File: src/rtl/sonar_ping_sequencer.sv
// sonar_ping_sequencer
//
// Runs one sonar measurement ("ping") around the receive datapath:
//   CLEAR  - pulse mclear to reset the detector and timer
//   TX     - drive a differential transducer burst (tx_p / tx_n)
//   BLANK  - ignore the receiver while the transducer rings down
//   LISTEN - wait for the latched compare flag or the end of the window
//   DONE   - publish the result and pulse irq, then idle or re-arm
//
// Ports
//   wb_clk_i, wb_rst_i      clock, asynchronous active-low reset
//   start_i, abort_i        ping request (IDLE only) / synchronous abort
//   repeat_i                re-arm straight from DONE into CLEAR
//   ce_pcm, cmp             PCM-rate strobe and latched detector flag
//   half_period_i           clk cycles per transducer half-period (0 acts as 1)
//   burst_len_i             full transducer periods per ping
//   blank_len_i             blanking length in ce_pcm ticks
//   window_len_i            listen window in ce_pcm ticks
//   mclear                  one-cycle detector/timer clear
//   tx_p, tx_n              registered transducer drive, never both high
//   busy                    high whenever not IDLE
//   echo_valid/echo_timeout sticky result flags of the last ping
//   echo_time               ticks from BLANK entry to detection (all-ones on timeout)
//   irq                     one-cycle pulse while in DONE
module sonar_ping_sequencer #(
  parameter int CNT_W   = 16,
  parameter int BURST_W = 8
) (
  input  logic               wb_clk_i,
  input  logic               wb_rst_i,
  input  logic               start_i,
  input  logic               abort_i,
  input  logic               repeat_i,
  input  logic               ce_pcm,
  input  logic               cmp,
  input  logic [CNT_W-1:0]   half_period_i,
  input  logic [BURST_W-1:0] burst_len_i,
  input  logic [CNT_W-1:0]   blank_len_i,
  input  logic [CNT_W-1:0]   window_len_i,
  output logic               mclear,
  output logic               tx_p,
  output logic               tx_n,
  output logic               busy,
  output logic               echo_valid,
  output logic               echo_timeout,
  output logic [CNT_W-1:0]   echo_time,
  output logic               irq
);

  typedef enum logic [2:0] {
    S_IDLE,
    S_CLEAR,
    S_TX,
    S_BLANK,
    S_LISTEN,
    S_DONE
  } state_t;

  localparam logic [CNT_W-1:0] CNT_ONE  = CNT_W'(1);
  localparam logic [CNT_W-1:0] CNT_MAX  = {CNT_W{1'b1}};
  localparam logic [BURST_W:0] HALF_ONE = (BURST_W+1)'(1);

  state_t             state_q, state_d;
  logic [CNT_W-1:0]   half_q, half_d;
  logic [BURST_W-1:0] burst_q, burst_d;
  logic [CNT_W-1:0]   blank_q, blank_d;
  logic [CNT_W-1:0]   window_q, window_d;
  logic [CNT_W-1:0]   hp_cnt_q, hp_cnt_d;
  logic [BURST_W:0]   half_cnt_q, half_cnt_d;
  logic [CNT_W-1:0]   echo_cnt_q, echo_cnt_d;
  logic [CNT_W-1:0]   win_cnt_q, win_cnt_d;
  logic               tx_p_q, tx_p_d;
  logic               tx_n_q, tx_n_d;
  logic               mclear_q, mclear_d;
  logic               busy_q, busy_d;
  logic               irq_q, irq_d;
  logic               echo_valid_q, echo_valid_d;
  logic               echo_timeout_q, echo_timeout_d;
  logic [CNT_W-1:0]   echo_time_q, echo_time_d;

  logic [CNT_W-1:0]   hp_eff;
  logic               hp_last;
  logic               half_last;
  logic [CNT_W-1:0]   echo_inc;
  logic [CNT_W-1:0]   win_inc;
  logic               arm;

  // Shared counter helpers. A zero half-period runs as one clk per half.
  // Both tick counters saturate so a very long window cannot wrap.
  always_comb begin
    hp_eff    = (half_q == '0) ? CNT_ONE : half_q;
    hp_last   = (hp_cnt_q == (hp_eff - CNT_ONE));
    half_last = (half_cnt_q == ({burst_q, 1'b0} - HALF_ONE));
    echo_inc  = (ce_pcm && (echo_cnt_q != CNT_MAX)) ? (echo_cnt_q + CNT_ONE) : echo_cnt_q;
    win_inc   = (ce_pcm && (win_cnt_q != CNT_MAX)) ? (win_cnt_q + CNT_ONE) : win_cnt_q;
  end

  // Next-state and datapath logic. Arming (from IDLE or a DONE re-arm)
  // snapshots the configuration and clears the result flags; abort is
  // applied last so it overrides everything, leaving the flags untouched.
  always_comb begin
    state_d        = state_q;
    half_d         = half_q;
    burst_d        = burst_q;
    blank_d        = blank_q;
    window_d       = window_q;
    hp_cnt_d       = hp_cnt_q;
    half_cnt_d     = half_cnt_q;
    echo_cnt_d     = echo_cnt_q;
    win_cnt_d      = win_cnt_q;
    tx_p_d         = 1'b0;
    tx_n_d         = 1'b0;
    echo_valid_d   = echo_valid_q;
    echo_timeout_d = echo_timeout_q;
    echo_time_d    = echo_time_q;
    arm            = 1'b0;

    case (state_q)
      S_IDLE: begin
        if (start_i) begin
          arm = 1'b1;
        end
      end

      S_CLEAR: begin
        hp_cnt_d   = '0;
        half_cnt_d = '0;
        echo_cnt_d = '0;
        win_cnt_d  = '0;
        if (burst_q == '0) begin
          state_d = S_BLANK;
        end else begin
          state_d = S_TX;
          tx_p_d  = 1'b1;
        end
      end

      // The phase flops hold their value within a half-period and swap at
      // its end, so tx_p and tx_n are always complementary while bursting.
      S_TX: begin
        tx_p_d = tx_p_q;
        tx_n_d = tx_n_q;
        if (hp_last) begin
          hp_cnt_d = '0;
          if (half_last) begin
            state_d    = S_BLANK;
            tx_p_d     = 1'b0;
            tx_n_d     = 1'b0;
            echo_cnt_d = '0;
            win_cnt_d  = '0;
          end else begin
            half_cnt_d = half_cnt_q + HALF_ONE;
            tx_p_d     = tx_n_q;
            tx_n_d     = tx_p_q;
          end
        end else begin
          hp_cnt_d = hp_cnt_q + CNT_ONE;
        end
      end

      S_BLANK: begin
        echo_cnt_d = echo_inc;
        if ((blank_q == '0) || (ce_pcm && (echo_inc == blank_q))) begin
          state_d = S_LISTEN;
        end
      end

      // mclear_q is only high in the first LISTEN cycle, when cmp may still
      // carry a ring-down detection, so no decision is made in that cycle.
      S_LISTEN: begin
        echo_cnt_d = echo_inc;
        win_cnt_d  = win_inc;
        if (!mclear_q) begin
          if (cmp) begin
            state_d      = S_DONE;
            echo_valid_d = 1'b1;
            echo_time_d  = echo_inc;
          end else if (win_inc >= window_q) begin
            state_d        = S_DONE;
            echo_timeout_d = 1'b1;
            echo_time_d    = CNT_MAX;
          end
        end
      end

      S_DONE: begin
        if (repeat_i) begin
          arm = 1'b1;
        end else begin
          state_d = S_IDLE;
        end
      end

      default: begin
        state_d = S_IDLE;
      end
    endcase

    if (arm) begin
      state_d        = S_CLEAR;
      half_d         = half_period_i;
      burst_d        = burst_len_i;
      blank_d        = blank_len_i;
      window_d       = window_len_i;
      echo_valid_d   = 1'b0;
      echo_timeout_d = 1'b0;
      echo_time_d    = '0;
    end

    if (abort_i) begin
      state_d        = S_IDLE;
      half_d         = half_q;
      burst_d        = burst_q;
      blank_d        = blank_q;
      window_d       = window_q;
      tx_p_d         = 1'b0;
      tx_n_d         = 1'b0;
      echo_valid_d   = echo_valid_q;
      echo_timeout_d = echo_timeout_q;
      echo_time_d    = echo_time_q;
    end
  end

  // Registered status strobes, decoded from the state being entered.
  // mclear fires in CLEAR and again on the first LISTEN cycle.
  always_comb begin
    mclear_d = (state_d == S_CLEAR) || ((state_q == S_BLANK) && (state_d == S_LISTEN));
    busy_d   = (state_d != S_IDLE);
    irq_d    = (state_d == S_DONE);
  end

  always_ff @(posedge wb_clk_i or negedge wb_rst_i) begin
    if (!wb_rst_i) begin
      state_q        <= S_IDLE;
      half_q         <= '0;
      burst_q        <= '0;
      blank_q        <= '0;
      window_q       <= '0;
      hp_cnt_q       <= '0;
      half_cnt_q     <= '0;
      echo_cnt_q     <= '0;
      win_cnt_q      <= '0;
      tx_p_q         <= 1'b0;
      tx_n_q         <= 1'b0;
      mclear_q       <= 1'b0;
      busy_q         <= 1'b0;
      irq_q          <= 1'b0;
      echo_valid_q   <= 1'b0;
      echo_timeout_q <= 1'b0;
      echo_time_q    <= '0;
    end else begin
      state_q        <= state_d;
      half_q         <= half_d;
      burst_q        <= burst_d;
      blank_q        <= blank_d;
      window_q       <= window_d;
      hp_cnt_q       <= hp_cnt_d;
      half_cnt_q     <= half_cnt_d;
      echo_cnt_q     <= echo_cnt_d;
      win_cnt_q      <= win_cnt_d;
      tx_p_q         <= tx_p_d;
      tx_n_q         <= tx_n_d;
      mclear_q       <= mclear_d;
      busy_q         <= busy_d;
      irq_q          <= irq_d;
      echo_valid_q   <= echo_valid_d;
      echo_timeout_q <= echo_timeout_d;
      echo_time_q    <= echo_time_d;
    end
  end

  assign mclear       = mclear_q;
  assign tx_p         = tx_p_q;
  assign tx_n         = tx_n_q;
  assign busy         = busy_q;
  assign irq          = irq_q;
  assign echo_valid   = echo_valid_q;
  assign echo_timeout = echo_timeout_q;
  assign echo_time    = echo_time_q;

endmodule

File: config.mk
export PLATFORM = asap7
export DESIGN_NAME = sonar_ping_sequencer
export DESIGN_NICKNAME = d
export VERILOG_FILES = /design/src/rtl/sonar_ping_sequencer.sv
export SDC_FILE = /design/constraint.sdc
export NUM_CORES = 1
export LEC_CHECK = 0
export BUFFER_PORTS_ARGS = -buffer_cell BUFx2_ASAP7_75t_R
export CORE_MARGIN = 1
export CORE_UTILIZATION = 41
export CORNER = BC
export DETAILED_ROUTE_END_ITERATION = 10
export SYNTH_ARGS = -nofsm -noshare
export SYNTH_HDL_FRONTEND = slang
export SYNTH_SLANG_ARGS = --single-unit
File: constraint.sdc
# times in ps, capacitances in fF
create_clock -name wb_clk_i -period 1070 [get_ports wb_clk_i]
set_input_delay 0 -clock wb_clk_i [delete_from_list [all_inputs] [get_ports wb_clk_i]]
set_output_delay 0 -clock wb_clk_i [all_outputs]
set_load 1 [all_outputs]
Word-level counts from Yosys, hierarchy flattened:

Cells that the tools add are included.

* input port bits: 63
* word-level logic and storage cells: 119
* register bits after elaboration: 139
* output and inout bits: 23

* mux-type cells: 49
* magnitude comparators: 1
* reduce and logical (&&, ||, !) cells: 26
* $add $sub $neg: 6
* bitwise gates (word level): 1
* eq/ne operators: 19

Operators with widths (number)
* $mux 16: 11
* $pmux 16 s3: 2
* $add 16x1->16 const B: 3
* $eq 16x16->1: 2
* $logic_not 16->1: 2
* $ne 16x16->1 const B: 2
* $pmux 16 s2: 1
* $mux 3: 9
* $mux 1: 20
* $mux 9: 2
* $pmux 3 s6: 1
* $pmux 9 s2: 1
* $ge 16x16->1: 1
* $sub 16x1->16 const B: 1
* $eq 3x3->1 const B: 4
* $reduce_bool 3->1: 4
* $add 9x1->9 const B: 1
* $eq 9x9->1: 1
* $reduce_and 3->1: 3
* $sub 9x1->9 const B: 1
* $logic_not 8->1: 1
* $reduce_and 4->1: 2
* $reduce_bool 2->1: 4
* $eq 3x1->1 const B: 2
* other kinds (12): 21

Longest topological paths before layout:

Gate-level depths: netlist of the first run.

* depth in word-level cells: 13
* depth in mapped cells: 15

Worst setup path before layout of the first run:

No wires, ideal clock.

* path kind: flip-flop to flip-flop
* from: reg echo_cnt_q[4]
* to: reg echo_time_q[15] (netlist: echo_time[15])
* stages on the path, launching flop included: 13
* setup slack: 705.8 ps
* data required time: 1055.0 ps
* arrival time: 349.2 ps
* path through: DFFASRHQNx1 > OR4x1 > BUFx2 > OR5x1 > OR3x2 > XNOR2x1 > AND2x2 > OR4x1 > OA31x2 > AOI21x1 > OAI21x1 > BUFx6f > AOI21x1

* word-level cells in the longest chain between the ends: 7
* elaborated cells between the ends (all ways): 8
* those cells by class: 1 x add/sub; 1 x eq/ne; 5 x mux; 1 x reduce/logical

RTL lines
* from (decl): RTL line 70 `logic [CNT_W-1:0] echo_cnt_q, echo_cnt_d;`
* from (signal assigned): RTL line 259 `echo_cnt_q <= echo_cnt_d;`
* branches (longest 2 deep; another with $add 16x1->16)
* $mux 16 (*): RTL line 94 `echo_inc = (ce_pcm && (echo_cnt_q != CNT_MAX)) ? (echo_cnt_q + CNT_ONE) : echo_cnt_q;`
* $mux 16 (*): RTL line 174 `if (cmp) begin`
* $mux 16 (*): RTL line 173 `if (!mclear_q) begin`
* $mux 16 (*): RTL line 118 `case (state_q)`
* $mux 16 (*): RTL line 199 `if (arm) begin`
* to (signal assigned): RTL line 268 `echo_time_q <= echo_time_d;`
* to (decl): RTL line 79 `logic [CNT_W-1:0] echo_time_q, echo_time_d;`

Mark *: on every way between the ends. The select of a mux whose other input is x is not followed.
A chain may end at the register's enable or synchronous reset.

Worst setup path after layout of the first run:

* from: reg echo_cnt_q[0]
* to: reg echo_time_q[9] (netlist: echo_time[9])

Same word-level chain as after synthesis.

==> results of run 1 <==
-- power groups by stage --
stage	Combinational [mW]	Sequential (mW)	Clock [mW]
final	0.333	0.273	0.205
after CTS	0.329	0.272	0.207
after detailed placement	0.288	0.275	0
after floorplan	0.264	0.257	0
after global placement	0.286	0.275	0
after global routing	0.349	0.276	0.214
-- worst max path at each step --
stage,startpoint,to
floorplan,echo_cnt_q[4]$_DFFE_PN0P_,echo_time[15]$_DFFE_PN0P_
global placement,echo_cnt_q[0]$_DFFE_PN0P_,echo_time[9]$_DFFE_PN0P_
detailed placement,echo_cnt_q[0]$_DFFE_PN0P_,echo_time[9]$_DFFE_PN0P_
CTS,echo_cnt_q[0]$_DFFE_PN0P_,echo_time[5]$_DFFE_PN0P_
global route,echo_cnt_q[0]$_DFFE_PN0P_,echo_time[9]$_DFFE_PN0P_
finish,echo_cnt_q[0]$_DFFE_PN0P_,echo_time[9]$_DFFE_PN0P_
-- worst max-delay path, stage by stage (launching register included) --
cell and delay [ps]:
DFFASRHQNx1_ASAP7_75t_R 62, OR4x1_ASAP7_75t_R 57, OR5x1_ASAP7_75t_R 48, OR3x2_ASAP7_75t_R 38, XNOR2x1_ASAP7_75t_R 23, AND2x2_ASAP7_75t_R 17, OR4x1_ASAP7_75t_R 27, OA31x2_ASAP7_75t_R 23
AOI21x1_ASAP7_75t_R 41, OAI21x1_ASAP7_75t_R 55, AO21x2_ASAP7_75t_R 32
-- routing by layer --
layer	vias up	share of wire [%]	track usage, %	wire, um
M5	0	2.6	2.49	83
M3	547	51	19.6	1600
M1	4228	-	-	-
M4	84	8.2	2.59	256
M2	6001	38	21.6	1200
M6	0	0	0	0
M7	-	0	0	0
-- repair_timing --
action	CTS	global route
setup buffers	0	0
hold buffers	263	21
setup endpoints to repair	0	0
hold endpoints to repair	147	11
-- sequential cells by signal (all words and copies together), names as in the netlist, 3 cells and up --
| name | flops |
|---|---|
| blank_q | 16 |
| burst_q | 8 |
| echo_cnt_q | 16 |
| echo_time | 16 |
| half_cnt_q | 9 |
| half_q | 16 |
| hp_cnt_q | 16 |
| state_q | 3 |
| win_cnt_q | 16 |
| window_q | 16 |
-- area by class of cell --
cell class                 count  area share (%)
timing repair buffer         371            15.8
sequential                   139            30.6
inverter                      92            2.35
clock inverter                10           0.670
multi-input combinational    690            42.3
tie                          139            3.54
tap                          132            2.24
clock buffer                  22            2.48
-- cell families after synthesis --
logic type,synth area share (%)
AO/OA/AOI/OAI,22.2
XOR/XNOR,7.32
buffers and inverters,6.40
flip-flops,39.3
other,0.0326
AND/OR/NAND/NOR,24.8
-- layout by cell type (no fill, tap or decap), types with 28 or more instances in the layout --
cell type | synthesis | routed
BUFx2_ASAP7_75t_R | 47 | 369
DFFASRHQNx1_ASAP7_75t_R | 139 | 139
TIEHIx1_ASAP7_75t_R | 1 | 139
AO21x1_ASAP7_75t_R | 127 | 127
INVx1_ASAP7_75t_R | 91 | 91
NOR2x1_ASAP7_75t_R | 64 | 64
AND3x1_ASAP7_75t_R | 56 | 55
NAND2x1_ASAP7_75t_R | 47 | 47
OR3x1_ASAP7_75t_R | 42 | 42
AND2x2_ASAP7_75t_R | 39 | 39
XNOR2x2_ASAP7_75t_R | 34 | 34
OAI21x1_ASAP7_75t_R | 30 | 30
OR4x1_ASAP7_75t_R | 28 | 28
OA21x2_ASAP7_75t_R | 28 | 28
-- per-stage QoR --
| step | power, mW | hold slack (ps) | std cells |
|---|---|---|---|
| after detailed placement | 0.562 | 6.63 | 1279 |
| after global placement | 0.561 | 6.66 | 1279 |
| after floorplan | 0.521 | -16.9 | 1117 |
| final | 0.810 | -13.5 | 1595 |
| after CTS | 0.809 | -17.8 | 1574 |
| after global routing | 0.838 | 0.762 | 1595 |
==> impl.org, run 1 <==
** Floorplanning
- For this configuration, the core starts out at a cell density of 41.7%.
- In this run the count of I/O pins placed on the die edge is 86.
- In this run the horizontal extent of the chip is 20.1 um.
- Total die area :: 403 um2
- Number of cell rows :: 66
- In this run the vertical extent of the chip is 20.1 um.
- The core region is 321 um2.

** Worst setup path
- Reg-to-Reg Start :: echo_cnt_q[0]$_DFFE_PN0P_
- Maximum fanout along the worst path :: 18
- The worst setup path is launched from a flip-flop.
- The endpoint identified for the worst register-to-register timing path is echo_time[9]$_DFFE_PN0P_.
- Arrival time at the worst endpoint :: 497 ps
- STA puts the critical path data required time at 1128 ps.
- The worst register-to-register path has a setup slack of 631 ps.
- By startpoint and endpoint, the worst setup path is classified as reg2reg.
- The worst register-to-register path has a depth of 10.
- Endpoint kind of the worst setup timing path :: flip-flop

** Flow run
- Max-cap violations :: 0

** Clock tree
- Root Driver :: BUFx4_ASAP7_75t_R
- Number of buffers created by CTS :: 17
- Total of cells resized after clock tree synthesis :: 0
- Clock latency of the later-clocked register in the worst-skew pair :: 65 ps
- Clock transition time at the flip-flop clock pins of the worst setup and hold paths :: 12 ps
- The clock drives 139 sinks.
- The clock passes through at most 2 buffers.
- TritonCTS clock tree :: built
- Number of H-tree branching levels :: 4

** Place
- Dpl hpwl :: 2070 um
- Count of input and output buffers :: 85
- OpenSTA, run right after detailed placement, puts the worst setup slack at 637 ps.
- The congestion estimate from routability-driven global placement came to 0.588.
- Placed cell area :: 146 um2

** GRT
- Vias in the first global route :: 10200
- Entering global routing, the biggest net connects 118 pins.
- Global routing consumed, over all layers together, 9.51% of the routing resources.
- The first global-routing pass estimated 5000 um of wire.
- Global-route congestion overflow total :: 0

** Logic synthesis
- In the synthesized netlist the async set-or-reset flop fraction comes to 100%.
- Among all flip-flop cells after synthesis, the most frequent one is DFFASRHQNx1_ASAP7_75t_R.
- Per-instance average area after synthesis :: 0.137 um2
- DFFASRHQNx1_ASAP7_75t_R takes more of the synthesized area than any other cell.
- The cell count after synthesis came out at 979.
- For this run, the number of Yosys warnings is 1.
- By count the netlist is led by 139 x DFFASRHQNx1_ASAP7_75t_R, 127 x AO21x1_ASAP7_75t_R, 91 x INVx1_ASAP7_75t_R.
- Cell with the most instances after synthesis :: DFFASRHQNx1_ASAP7_75t_R
- By area the synthesized netlist is led by DFFASRHQNx1_ASAP7_75t_R 39%, AO21x1_ASAP7_75t_R 8.3%, NOR2x1_ASAP7_75t_R 4.2%.
- Share of the yosys chip area belonging to registers :: 39.3%
- Flops & latches, synth :: 139
- Summed over its instances, the top area cell type makes up 39.3% of the synthesized netlist area.
- Summing every instance area after synthesis gives 134 um2.
- After synthesis, the netlist uses 41 different library cells.

** STA
- Setup repair after global routing left no endpoint under its margin.
- In this run the tightest slew margin relative to its limit is 21.3%.
- Hold Slack :: -13.5 ps
- Timing would allow up to 2280 MHz.
- Hold violation total from the final report :: 12
- Setup violations remaining at the end of the flow were counted as 0.
- Final critical-path share of the clock period :: 41.1%
- Minimum clock period :: 439 ps
- The count of pins over their slew limit was 0.
- Actual transition at the worst max-transition pin :: 252 ps
- On the final layout, the worst clock skew is 5.49 ps.
- Final-layout setup total negative slack :: 0 ps
- Final Worst Setup Slack :: 631 ps

** Drt
- The detailed router placed 10900 vias in this run.
- Wire per inst :: 1.97 um
- Detailed Route Iter0 Violations :: 223
- In the routed layout, each cell is associated on average with a via count of 6.81.
- The detail route stage leaves a number of antenna-violating nets equal to 0.
- Initial DRT Pass Iterations :: 4
- Total wirelength of the detailed-routed design :: 3140 um
- Remaining design rule violation count :: 0

** Final layout
- Area used by sequential logic in the layout :: 52.7 um2
- From synthesis to final layout, the design area changed by 28.3%.
- Area of the multi-input gates :: 72.7 um2
- The layout has 1624 filler cells.
- The repair_antennas step left the layout with diodes totalling 0.
- Fraction of layout cells with a size suffix above 1 :: 40.7%
- After routing the design area is 172 um2.
- Nets :: 1513
- Share of the core filled with cells in the final layout :: 53.5%

** Power and ir drop
- The share of total power dissipated in combinational logic is 41.1%.
- Power density of the placed cells :: 4710 nW/um2
- Across the VDD grid, the largest voltage drop is 1.31 mV.
- For this design the static power due to leakage is 88.8 nW.
- The internal portion of the total power is 0.514 mW.
- Part of the total power dissipated in the clock network :: 25.2%
- Power share of the sequential group :: 33.6%
- In this run the power spent charging and discharging nets is 0.296 mW.
- Net switching is 36.5% of the power.

** Hold path
- The worst hold path belongs to the class in2async.

** Run status
- The final reports fail on hold timing.
- The run finished, with violations left.
(Power assumes the default switching activity.)
==> run 2, diff against run 1 <==
- ABC_AREA: not set -> 1
- clock period: 1070 -> 450 ps (I/O delays scaled with it)
==> run 2 against run 1 <==
The flow still finishes with violations (hold timing). Global-route usage decreased by 0.43 points. Clock skew down 0.75 ps. Flip-flop and latch count unchanged. Synthesized area increased by 10%. Combinational power increased to 3.0 times the previous value. Design area increased by 11%. Clock power up 140%. Sequential power is 130% higher. Core utilization rose by 0.50 points. Largest cell class unchanged. Largest power group unchanged. Highest routed layer unchanged.
==> impl.org, run 2 <==
** Run status
- Run status :: finished with violations
- Violations in the final reports :: hold timing

** GRT
- Global-route congestion overflow total :: 0
- In the global route stage, overall resource usage came out at 9.08%.
- The first global-routing pass estimated 5140 um of wire.
- The via count of the first global-routing pass came to 10700.
- Maximum number of pins on one net before global-route repair :: 76

** Logic synthesis
- Count of distinct cell types in the synthesized netlist :: 34
- Synth cell count leaders :: 162 x INVx1_ASAP7_75t_R, 159 x NOR2x1_ASAP7_75t_R, 150 x NAND2x1_ASAP7_75t_R
- INVx1_ASAP7_75t_R is the most common cell in the netlist.
- Adder-cell share of the synthesized area :: 0.178%
- Share of flip-flops with an asynchronous set or reset :: 100%
- By area the synthesized netlist is led by DFFASRHQNx1_ASAP7_75t_R 36%, NOR2x1_ASAP7_75t_R 9.4%, NAND2x1_ASAP7_75t_R 8.9%.
- The synthesized netlist devotes 17.8% of its cell area to compound gates.
- Of the total synthesized cell area, the portion taken by XOR and XNOR cells is 7.83%.
- Synthesis produced 1127 cells.
- For this run, the number of Yosys warnings is 1.
- Of the synthesized area, sequential elements account for 35.7%.
- Share of the synthesized area in the top cell type :: 35.7%
- Main combinational cell family by area after synthesis :: simple AND/OR/NAND/NOR gates
- Area fraction in and, or, nand and nor cells after synthesis :: 31.4%
- Flops & latches, synth :: 139
- Biggest area consumer among synthesized cells :: DFFASRHQNx1_ASAP7_75t_R
- After synthesis the cells add up to 148 um2.
- The average instance in the mapped netlist occupies 0.131 um2.
- Among all flip-flop cells after synthesis, the most frequent one is DFFASRHQNx1_ASAP7_75t_R.

** Worst setup path
- Slowest cell delay on critical path :: 57 ps
- The setup path with the least slack is of type reg2reg.
- The slowest stage of the critical path is the DFFASRHQNx1_ASAP7_75t_R cell.
- Data required, critical path :: 498 ps
- The setup check on the worst reg-to-reg path leaves a slack of 48 ps.
- Counting cells, the worst reg-to-reg path comes to 18.
- Cell type group with the largest total delay on the critical path :: simple AND/OR/NAND/NOR gates
- At the worst endpoint, the arrival time is 450 ps.
- R2R Path End :: echo_cnt_q[3]$_DFFE_PN0P_
- Cell-by-cell listing of the critical path :: NAND2x1, NOR2x1, NAND3x1, INVx1, NAND2x1, NOR2x1, AND2x2, OAI21x1, INVx1, OAI21x1, NOR3x1, NOR2x1, INVx1, AND2x2, NOR2x2, BUFx6f, NAND2x1, OAI21x1
- The worst setup path is launched from a flip-flop.
- Reg-to-Reg Start :: half_q[4]$_DFFE_PN0P_
- The number of buffers and inverters on the critical path is 4.
- Maximum fanout along the worst path :: 16
- Endpoint kind of the worst setup timing path :: flip-flop

** Floorplanning
- 86 I/O pins were placed.
- Die Y-Extent :: 21.0 um
- After floorplanning, the core was sized to cover 352 um2.
- Once the floorplan was initialized, standard cells occupied 41.9% of the core.
- Total die area :: 440 um2
- Number of cell rows :: 69
- Measured along the x axis, the die boundary spans 21.0 um.

** Place
- The count of buffers added on input and output ports is 85.
- Routability-driven placement finished with a final weighted congestion of 0.557.
- Dpl hpwl :: 2190 um

** Clock tree
- Clock latency on the worst-skew pair, taken at its later pin, is 66 ps.
- The clock drives 139 sinks.
- Clock transition time at the flip-flop clock pins of the worst setup and hold paths :: 14 ps
- Root Driver :: BUFx4_ASAP7_75t_R
- Number of buffers created by CTS :: 17
- Setup repair bufs after CTS :: 0
- TritonCTS clock tree :: built
- Buffer depth of the longest clock path :: 2
- The H-tree generated during clock tree synthesis spans 4 levels.

** STA
- Final critical-path share of the clock period :: 89.3%
- Final-layout setup total negative slack :: 0 ps
- Total of endpoints with negative setup slack in the final report :: 0
- Worst max-slew margin expressed relative to the limit :: 24.2%
- Minimum clock period :: 402 ps
- Final hold analysis gives a worst-case slack of -3.37 ps.
- The clock arrives with 4.74 ps of skew.
- Pins Over Slew Limit :: 0
- RSZ-0062 raised after global routing :: no
- Actual transition at the worst max-transition pin :: 243 ps
- For this run, the top clock speed supported by timing is 2490 MHz.
- Hold violation total from the final report :: 14

** Final layout
- Leaving out fill and tap cells, the most frequent cells in the layout are 383 x BUFx2_ASAP7_75t_R, 162 x INVx1_ASAP7_75t_R, 158 x NOR2x1_ASAP7_75t_R.
- Most frequent standard cell in the layout excluding fill and tap cells :: BUFx2_ASAP7_75t_R
- Syn-to-layout area delta :: 28.8%
- The net count of the finished layout is 1711.
- Of the cells placed in the final design, the portion with a size suffix greater than 1 is 36.0%.
- The repair_antennas step left the layout with diodes totalling 0.

** Drt
- Wire segments on M4 add up to 191 um in the final route.
- Total wirelength of the detailed-routed design :: 3140 um
- Using the TritonRoute via totals, the vias-per-cell ratio works out to 6.15.
- After detailed routing, the average wire length per cell comes to 1.74 um.
- Remaining design rule violation count :: 0
- M2 Wirelength :: 1260 um
- Top layer reached by signal wires :: M5
- Detailed-route via count :: 11100
- Detailed-routed wire length on M3 :: 1620 um
- The pre-antenna-repair detailed-routing pass consisted of 4 iterations.
- Remaining number of nets flagged by the antenna check after routing :: 0
- In this run, the number of DRC markers left after iteration 0 of detailed routing was 175.

** Power and ir drop
- Power comes to 2.11 mW.
- Maximum VDD drop :: 4.07 mV
- Dividing total power by cell area gives a power density of 11100 nW/um2.
- For this design the static power due to leakage is 99.8 nW.

** Flow run
- Max-cap violations :: 0

** Hold path
- Worst hold path type :: in2async
## run 2: cell count changes after synthesis, moves of 27 or more
cell                 previous run  this run
NAND2x2_ASAP7_75t_R             0        29
INVx1_ASAP7_75t_R              91       162
NAND2x1_ASAP7_75t_R            47       150
OR3x1_ASAP7_75t_R              42         0
AO21x1_ASAP7_75t_R            127        80
OR4x1_ASAP7_75t_R              28         1
NOR2x1_ASAP7_75t_R             64       159
AOI21x1_ASAP7_75t_R            10        48
XOR2x2_ASAP7_75t_R             25        57
OAI21x1_ASAP7_75t_R            30        76
## run 2: worst register-to-register path: stages, from the launching register on
cell and delay, ps:
DFFASRHQNx1_ASAP7_75t_R 57, NAND2x1_ASAP7_75t_R 25, NOR2x1_ASAP7_75t_R 21, NAND3x1_ASAP7_75t_R 36, INVx1_ASAP7_75t_R 17, NAND2x1_ASAP7_75t_R 16, NOR2x1_ASAP7_75t_R 12, AND2x2_ASAP7_75t_R 20
OAI21x1_ASAP7_75t_R 9, INVx1_ASAP7_75t_R 8, OAI21x1_ASAP7_75t_R 12, NOR3x1_ASAP7_75t_R 20, NOR2x1_ASAP7_75t_R 22, INVx1_ASAP7_75t_R 13, AND2x2_ASAP7_75t_R 21, NOR2x2_ASAP7_75t_R 22
BUFx6f_ASAP7_75t_R 27, NAND2x1_ASAP7_75t_R 18, OAI21x1_ASAP7_75t_R 7
## run 2: what timing repair did
| item | in CTS | in global routing |
|---|---|---|
| resized for setup | 0 | 0 |
| endpoints found under the hold margin | 150 | 0 |
| endpoints found under the setup margin | 0 | 0 |
| hold buffers | 299 | 0 |
## run 2: logic make-up (layout without fill, tap and decap cells)
logic type,Yosys count,count (layout)
other,1,139
XOR/XNOR,72,72
AND/OR/NAND/NOR,468,468
adder cells (fa/ha/maj),2,2
flip-flops,139,139
AO/OA/AOI/OAI,244,244
buffers and inverters,201,597
## run 2: final cells by class
| type | instances | area, um2 |
|---|---|---|
| Multi-Input combinational cell | 786 | 84.5 |
| Fill cell | 1834 | 162 |
| Clock inverter | 13 | 2.13 |
| Timing Repair Buffer | 398 | 29.5 |
| Clock buffer | 19 | 3.78 |
| Tie cell | 139 | 6.08 |
| Tap cell | 138 | 4.02 |
| Inverter | 167 | 7.38 |
| Sequential cell | 139 | 52.7 |
## run 2: worst max-delay path by stage
stage | from | endpoint | slack (ps) | cells after the start
after CTS | half_q[4]$_DFFE_PN0P_ | win_cnt_q[5]$_DFFE_PN0P_ | 48 | 17
final | half_q[4]$_DFFE_PN0P_ | echo_cnt_q[3]$_DFFE_PN0P_ | 48 | 18
after global placement | half_q[9]$_DFFE_PN0P_ | echo_cnt_q[3]$_DFFE_PN0P_ | 62 | 19
after global routing | half_q[4]$_DFFE_PN0P_ | echo_cnt_q[6]$_DFFE_PN0P_ | 28 | 18
after detailed placement | half_q[9]$_DFFE_PN0P_ | win_cnt_q[11]$_DFFE_PN0P_ | 57 | 18
after floorplan | echo_cnt_q[0]$_DFFE_PN0P_ | echo_time[6]$_DFFE_PN0P_ | 75 | 19
## run 2: where the power goes
part           internal [mW]  switching (mW)
Clock                  0.257           0.225
Sequential             0.505           0.128
Combinational          0.475           0.518
Total                   1.24           0.872
## run 2: per-stage QoR
| stage | hold slack, ps | utilization, % | setup WS, ps | instance area, um2 | cells |
|---|---|---|---|---|---|
| after floorplan | -16.9 | - | 75.2 | 154 | 1265 |
| after global placement | 13.5 | 46.1 | 62.5 | 162 | 1468 |
| after detailed placement | 14.6 | 46.1 | 56.8 | 162 | 1468 |
| after CTS | 0.00931 | 54.0 | 48.1 | 190 | 1799 |
| after global routing | 0.635 | 54.0 | 28.3 | 190 | 1799 |
| final | -3.37 | 54.0 | 48.4 | 190 | 1799 |
## run 2: layer usage
layer / vias up / global-route usage, %
M5: 0 / 1.77
M7: - / 0
M6: 0 / 0
M3: 443 / 19.3
M4: 63 / 2.19
M2: 6091 / 20.8
M1: 4468 / -
==> run 3, diff against run 2 <==
- CORE_UTILIZATION: 41 -> 40
- SKIP_CTS_REPAIR_TIMING: not set -> 1
==> run 3 against run 2 <==
The flow now finishes without violations. Via count barely moved. Largest power group unchanged. Critical path depth rose by 2. Core utilization fell by 1.7 points. Combinational power barely moved. Critical path type unchanged. Design area fell by 0.31%. Largest cell class unchanged.
==> impl.org, run 3 (synthesis results as in run 2) <==
** Clock tree
- Clock latency of the later-clocked register in the worst-skew pair :: 65 ps
- The clock tree synthesis step divided the H-tree into 4 levels.
- TritonCTS created 17 clock buffers.
- Clock tree synthesis found a total of 139 sinks.
- After clock tree synthesis, the clock-pin slew on the worst setup and hold paths is 13 ps.
- TritonCTS clock tree :: built
- The cell sitting at the root of the clock tree is a BUFx4_ASAP7_75t_R.
- The clock passes through at most 2 buffers.

** STA
- Subtracting the final worst setup slack from the clock period gives 409 ps.
- Setup repair after global routing left no endpoint under its margin.
- The clock arrives with 4.79 ps of skew.
- Worst max-slew margin expressed relative to the limit :: 26.5%
- At the pin with the least slew margin, the transition time is 235 ps.
- Final-layout setup total negative slack :: 0 ps
- Pins Over Slew Limit :: 0
- The final critical path takes up 90.9% of the cycle.
- Setup violations remaining at the end of the flow were counted as 0.
- The hold violation total from the final report came to 0.
- For this run, the top clock speed supported by timing is 2440 MHz.
- The worst path meets setup with 40.9 ps of slack.

** Floorplanning
- Total die area :: 450 um2
- Initial Util :: 40.7%
- In this run the core area contains 70 standard-cell rows.
- The region available for standard cell placement spans 362 um2.
- The die is 21.2 um wide.
- Number of I/O pins :: 86
- Die Y-Extent :: 21.2 um

** Worst setup path
- Endpoint kind of the worst setup timing path :: flip-flop
- For flop-to-flop paths, the worst setup slack is 41 ps.
- In this run the critical register-to-register path is launched from win_cnt_q[13]$_DFFE_PN0P_.
- Along the worst path, the maximum fanout reaches 14.
- Startpoint class of the critical path :: flip-flop
- Arrival time at the worst endpoint :: 458 ps
- R2R Path End :: echo_time[3]$_DFFE_PN0P_
- For the worst flop-to-flop path, the logic depth is 20.
- Data required, critical path :: 499 ps
- Setup Crit Path Kind :: reg2reg

** Flow run
- Across the run, the number of max-cap violations was 0.

** Place
- Summed over all nets, the half-perimeter wirelength after detailed placement is 2180 um.
- Count of input and output buffers :: 85
- Timing analysis after detailed placement gives a worst setup slack of 48.2 ps.
- At the end of routability-driven placement, the weighted congestion stood at 0.554.
- Placed cell area :: 162 um2

** Hold path
- End of the worst hold path :: echo_timeout$_DFFE_PN0P_
- Worst hold path type :: in2reg
- Worst Min Path Start :: cmp
- The worst hold path was traced through 7 stages.

** GRT
- Global routing used 7.97% of the available tracks.
- Maximum number of pins on one net before global-route repair :: 82
- Vias in the first global route :: 9191
- Global-route congestion overflow total :: 0
- The first global-routing pass estimated 4630 um of wire.

** Drt
- Initial DRT Pass Iterations :: 4
- The routed design uses 183 um of M4 wire.
- Detailed Route Iter0 Violations :: 157
- Routed signal wires occupy layers up through M5.
- Average vias per placed instance :: 6.15
- Total wirelength of the detailed-routed design :: 3180 um
- The detail route stage leaves a number of antenna-violating nets equal to 0.
- Remaining design rule violation count :: 0
- M2 Wirelength :: 1280 um
- Detailed-routed wire length on M3 :: 1650 um
- Wire per inst :: 1.77 um
- Detailed-route via count :: 11100

** Final layout
- Cells with a size suffix above 1 make up 36.0% of the layout.
- In the layout the commonest cells are 384 x BUFx2_ASAP7_75t_R, 162 x INVx1_ASAP7_75t_R, 158 x NOR2x1_ASAP7_75t_R.
- Number of inserted filler cells in the final layout :: 1832
- Cells fill 52.3% of the core in the end.
- Nets :: 1710
- Most frequent standard cell in the layout excluding fill and tap cells :: BUFx2_ASAP7_75t_R
- The repair_antennas step left the layout with diodes totalling 0.
- Once layout is done, the placed cells without fillers occupy 190 um2.
- From synthesis to final layout, the design area changed by 28.4%.

** Power and ir drop
- P_leak :: 99.8 nW
- Power density of the placed cells :: 11100 nW/um2
- Maximum VDD drop :: 3.28 mV

** Run status
- The flow ran to the end, and the final reports show no timing, DRC or antenna violations.
==> run 3: worst max-delay path: stages (launching register included) <==
cell and delay [ps]:
DFFASRHQNx1_ASAP7_75t_R 60, NOR2x1_ASAP7_75t_R 26, NAND2x1_ASAP7_75t_R 20, NOR2x1_ASAP7_75t_R 11
AOI21x1_ASAP7_75t_R 31, BUFx3_ASAP7_75t_R 34, NOR2x1_ASAP7_75t_R 11, INVx1_ASAP7_75t_R 13
NAND2x1_ASAP7_75t_R 12, XOR2x2_ASAP7_75t_R 26, NAND2x1_ASAP7_75t_R 7, NOR2x1_ASAP7_75t_R 9
AOI21x1_ASAP7_75t_R 9, NOR2x1_ASAP7_75t_R 10, OAI21x1_ASAP7_75t_R 13, NAND2x2_ASAP7_75t_R 14
INVx1_ASAP7_75t_R 9, AOI21x1_ASAP7_75t_R 22, BUFx6f_ASAP7_75t_R 28, NAND2x1_ASAP7_75t_R 11
NAND2x1_ASAP7_75t_R 10
==> run 3: per-layer routing <==
layer / global-route usage, % / vias up
M4: 2.02 / 68
M6: 0 / 0
M1: - / 4468
M5: 1.93 / 0
M2: 19.0 / 6094
M3: 16.0 / 440
M7: 0 / -
==> run 3: how the worst max path moves through the flow <==
stage                               end                      start  slack (ps)
4_1_cts        echo_time[3]$_DFFE_PN0P_   win_cnt_q[0]$_DFFE_PN0P_          45
3_5_place_dp   echo_time[3]$_DFFE_PN0P_   win_cnt_q[0]$_DFFE_PN0P_          48
6_report       echo_time[3]$_DFFE_PN0P_  win_cnt_q[13]$_DFFE_PN0P_          41
2_1_floorplan  echo_time[6]$_DFFE_PN0P_  echo_cnt_q[0]$_DFFE_PN0P_          75
3_3_place_gp   echo_time[7]$_DFFE_PN0P_  win_cnt_q[13]$_DFFE_PN0P_          51
5_1_grt        echo_time[3]$_DFFE_PN0P_  win_cnt_q[13]$_DFFE_PN0P_          26
==> run 3: power by group <==
| group | switching [mW] | internal, mW |
|---|---|---|
| registers | 0.127 | 0.505 |
| clock network | 0.215 | 0.271 |
| logic | 0.520 | 0.475 |
==> run 3: cell type report <==
type,count,area (um2),area share [%]
repair buffers,397,29.5,15.5
clock buffers,22,4.16,2.19
clock inverters,10,1.18,0.623
tie cells,139,6.08,3.21
multi-input cells,786,84.5,44.6
flip-flops and latches,139,52.7,27.8
inverters,167,7.38,3.89
well taps,140,4.08,2.15
==> run 3: per-stage QoR <==
step / hold slack, ps / std cells / power [mW]
floorplan: -16.9 / 1265 / 1.42
global placement: 13.5 / 1470 / 1.54
detailed placement: 13.7 / 1470 / 1.54
CTS: -56.5 / 1502 / 2.03
global route: 3.36 / 1800 / 2.19
finish: 4.98 / 1800 / 2.11
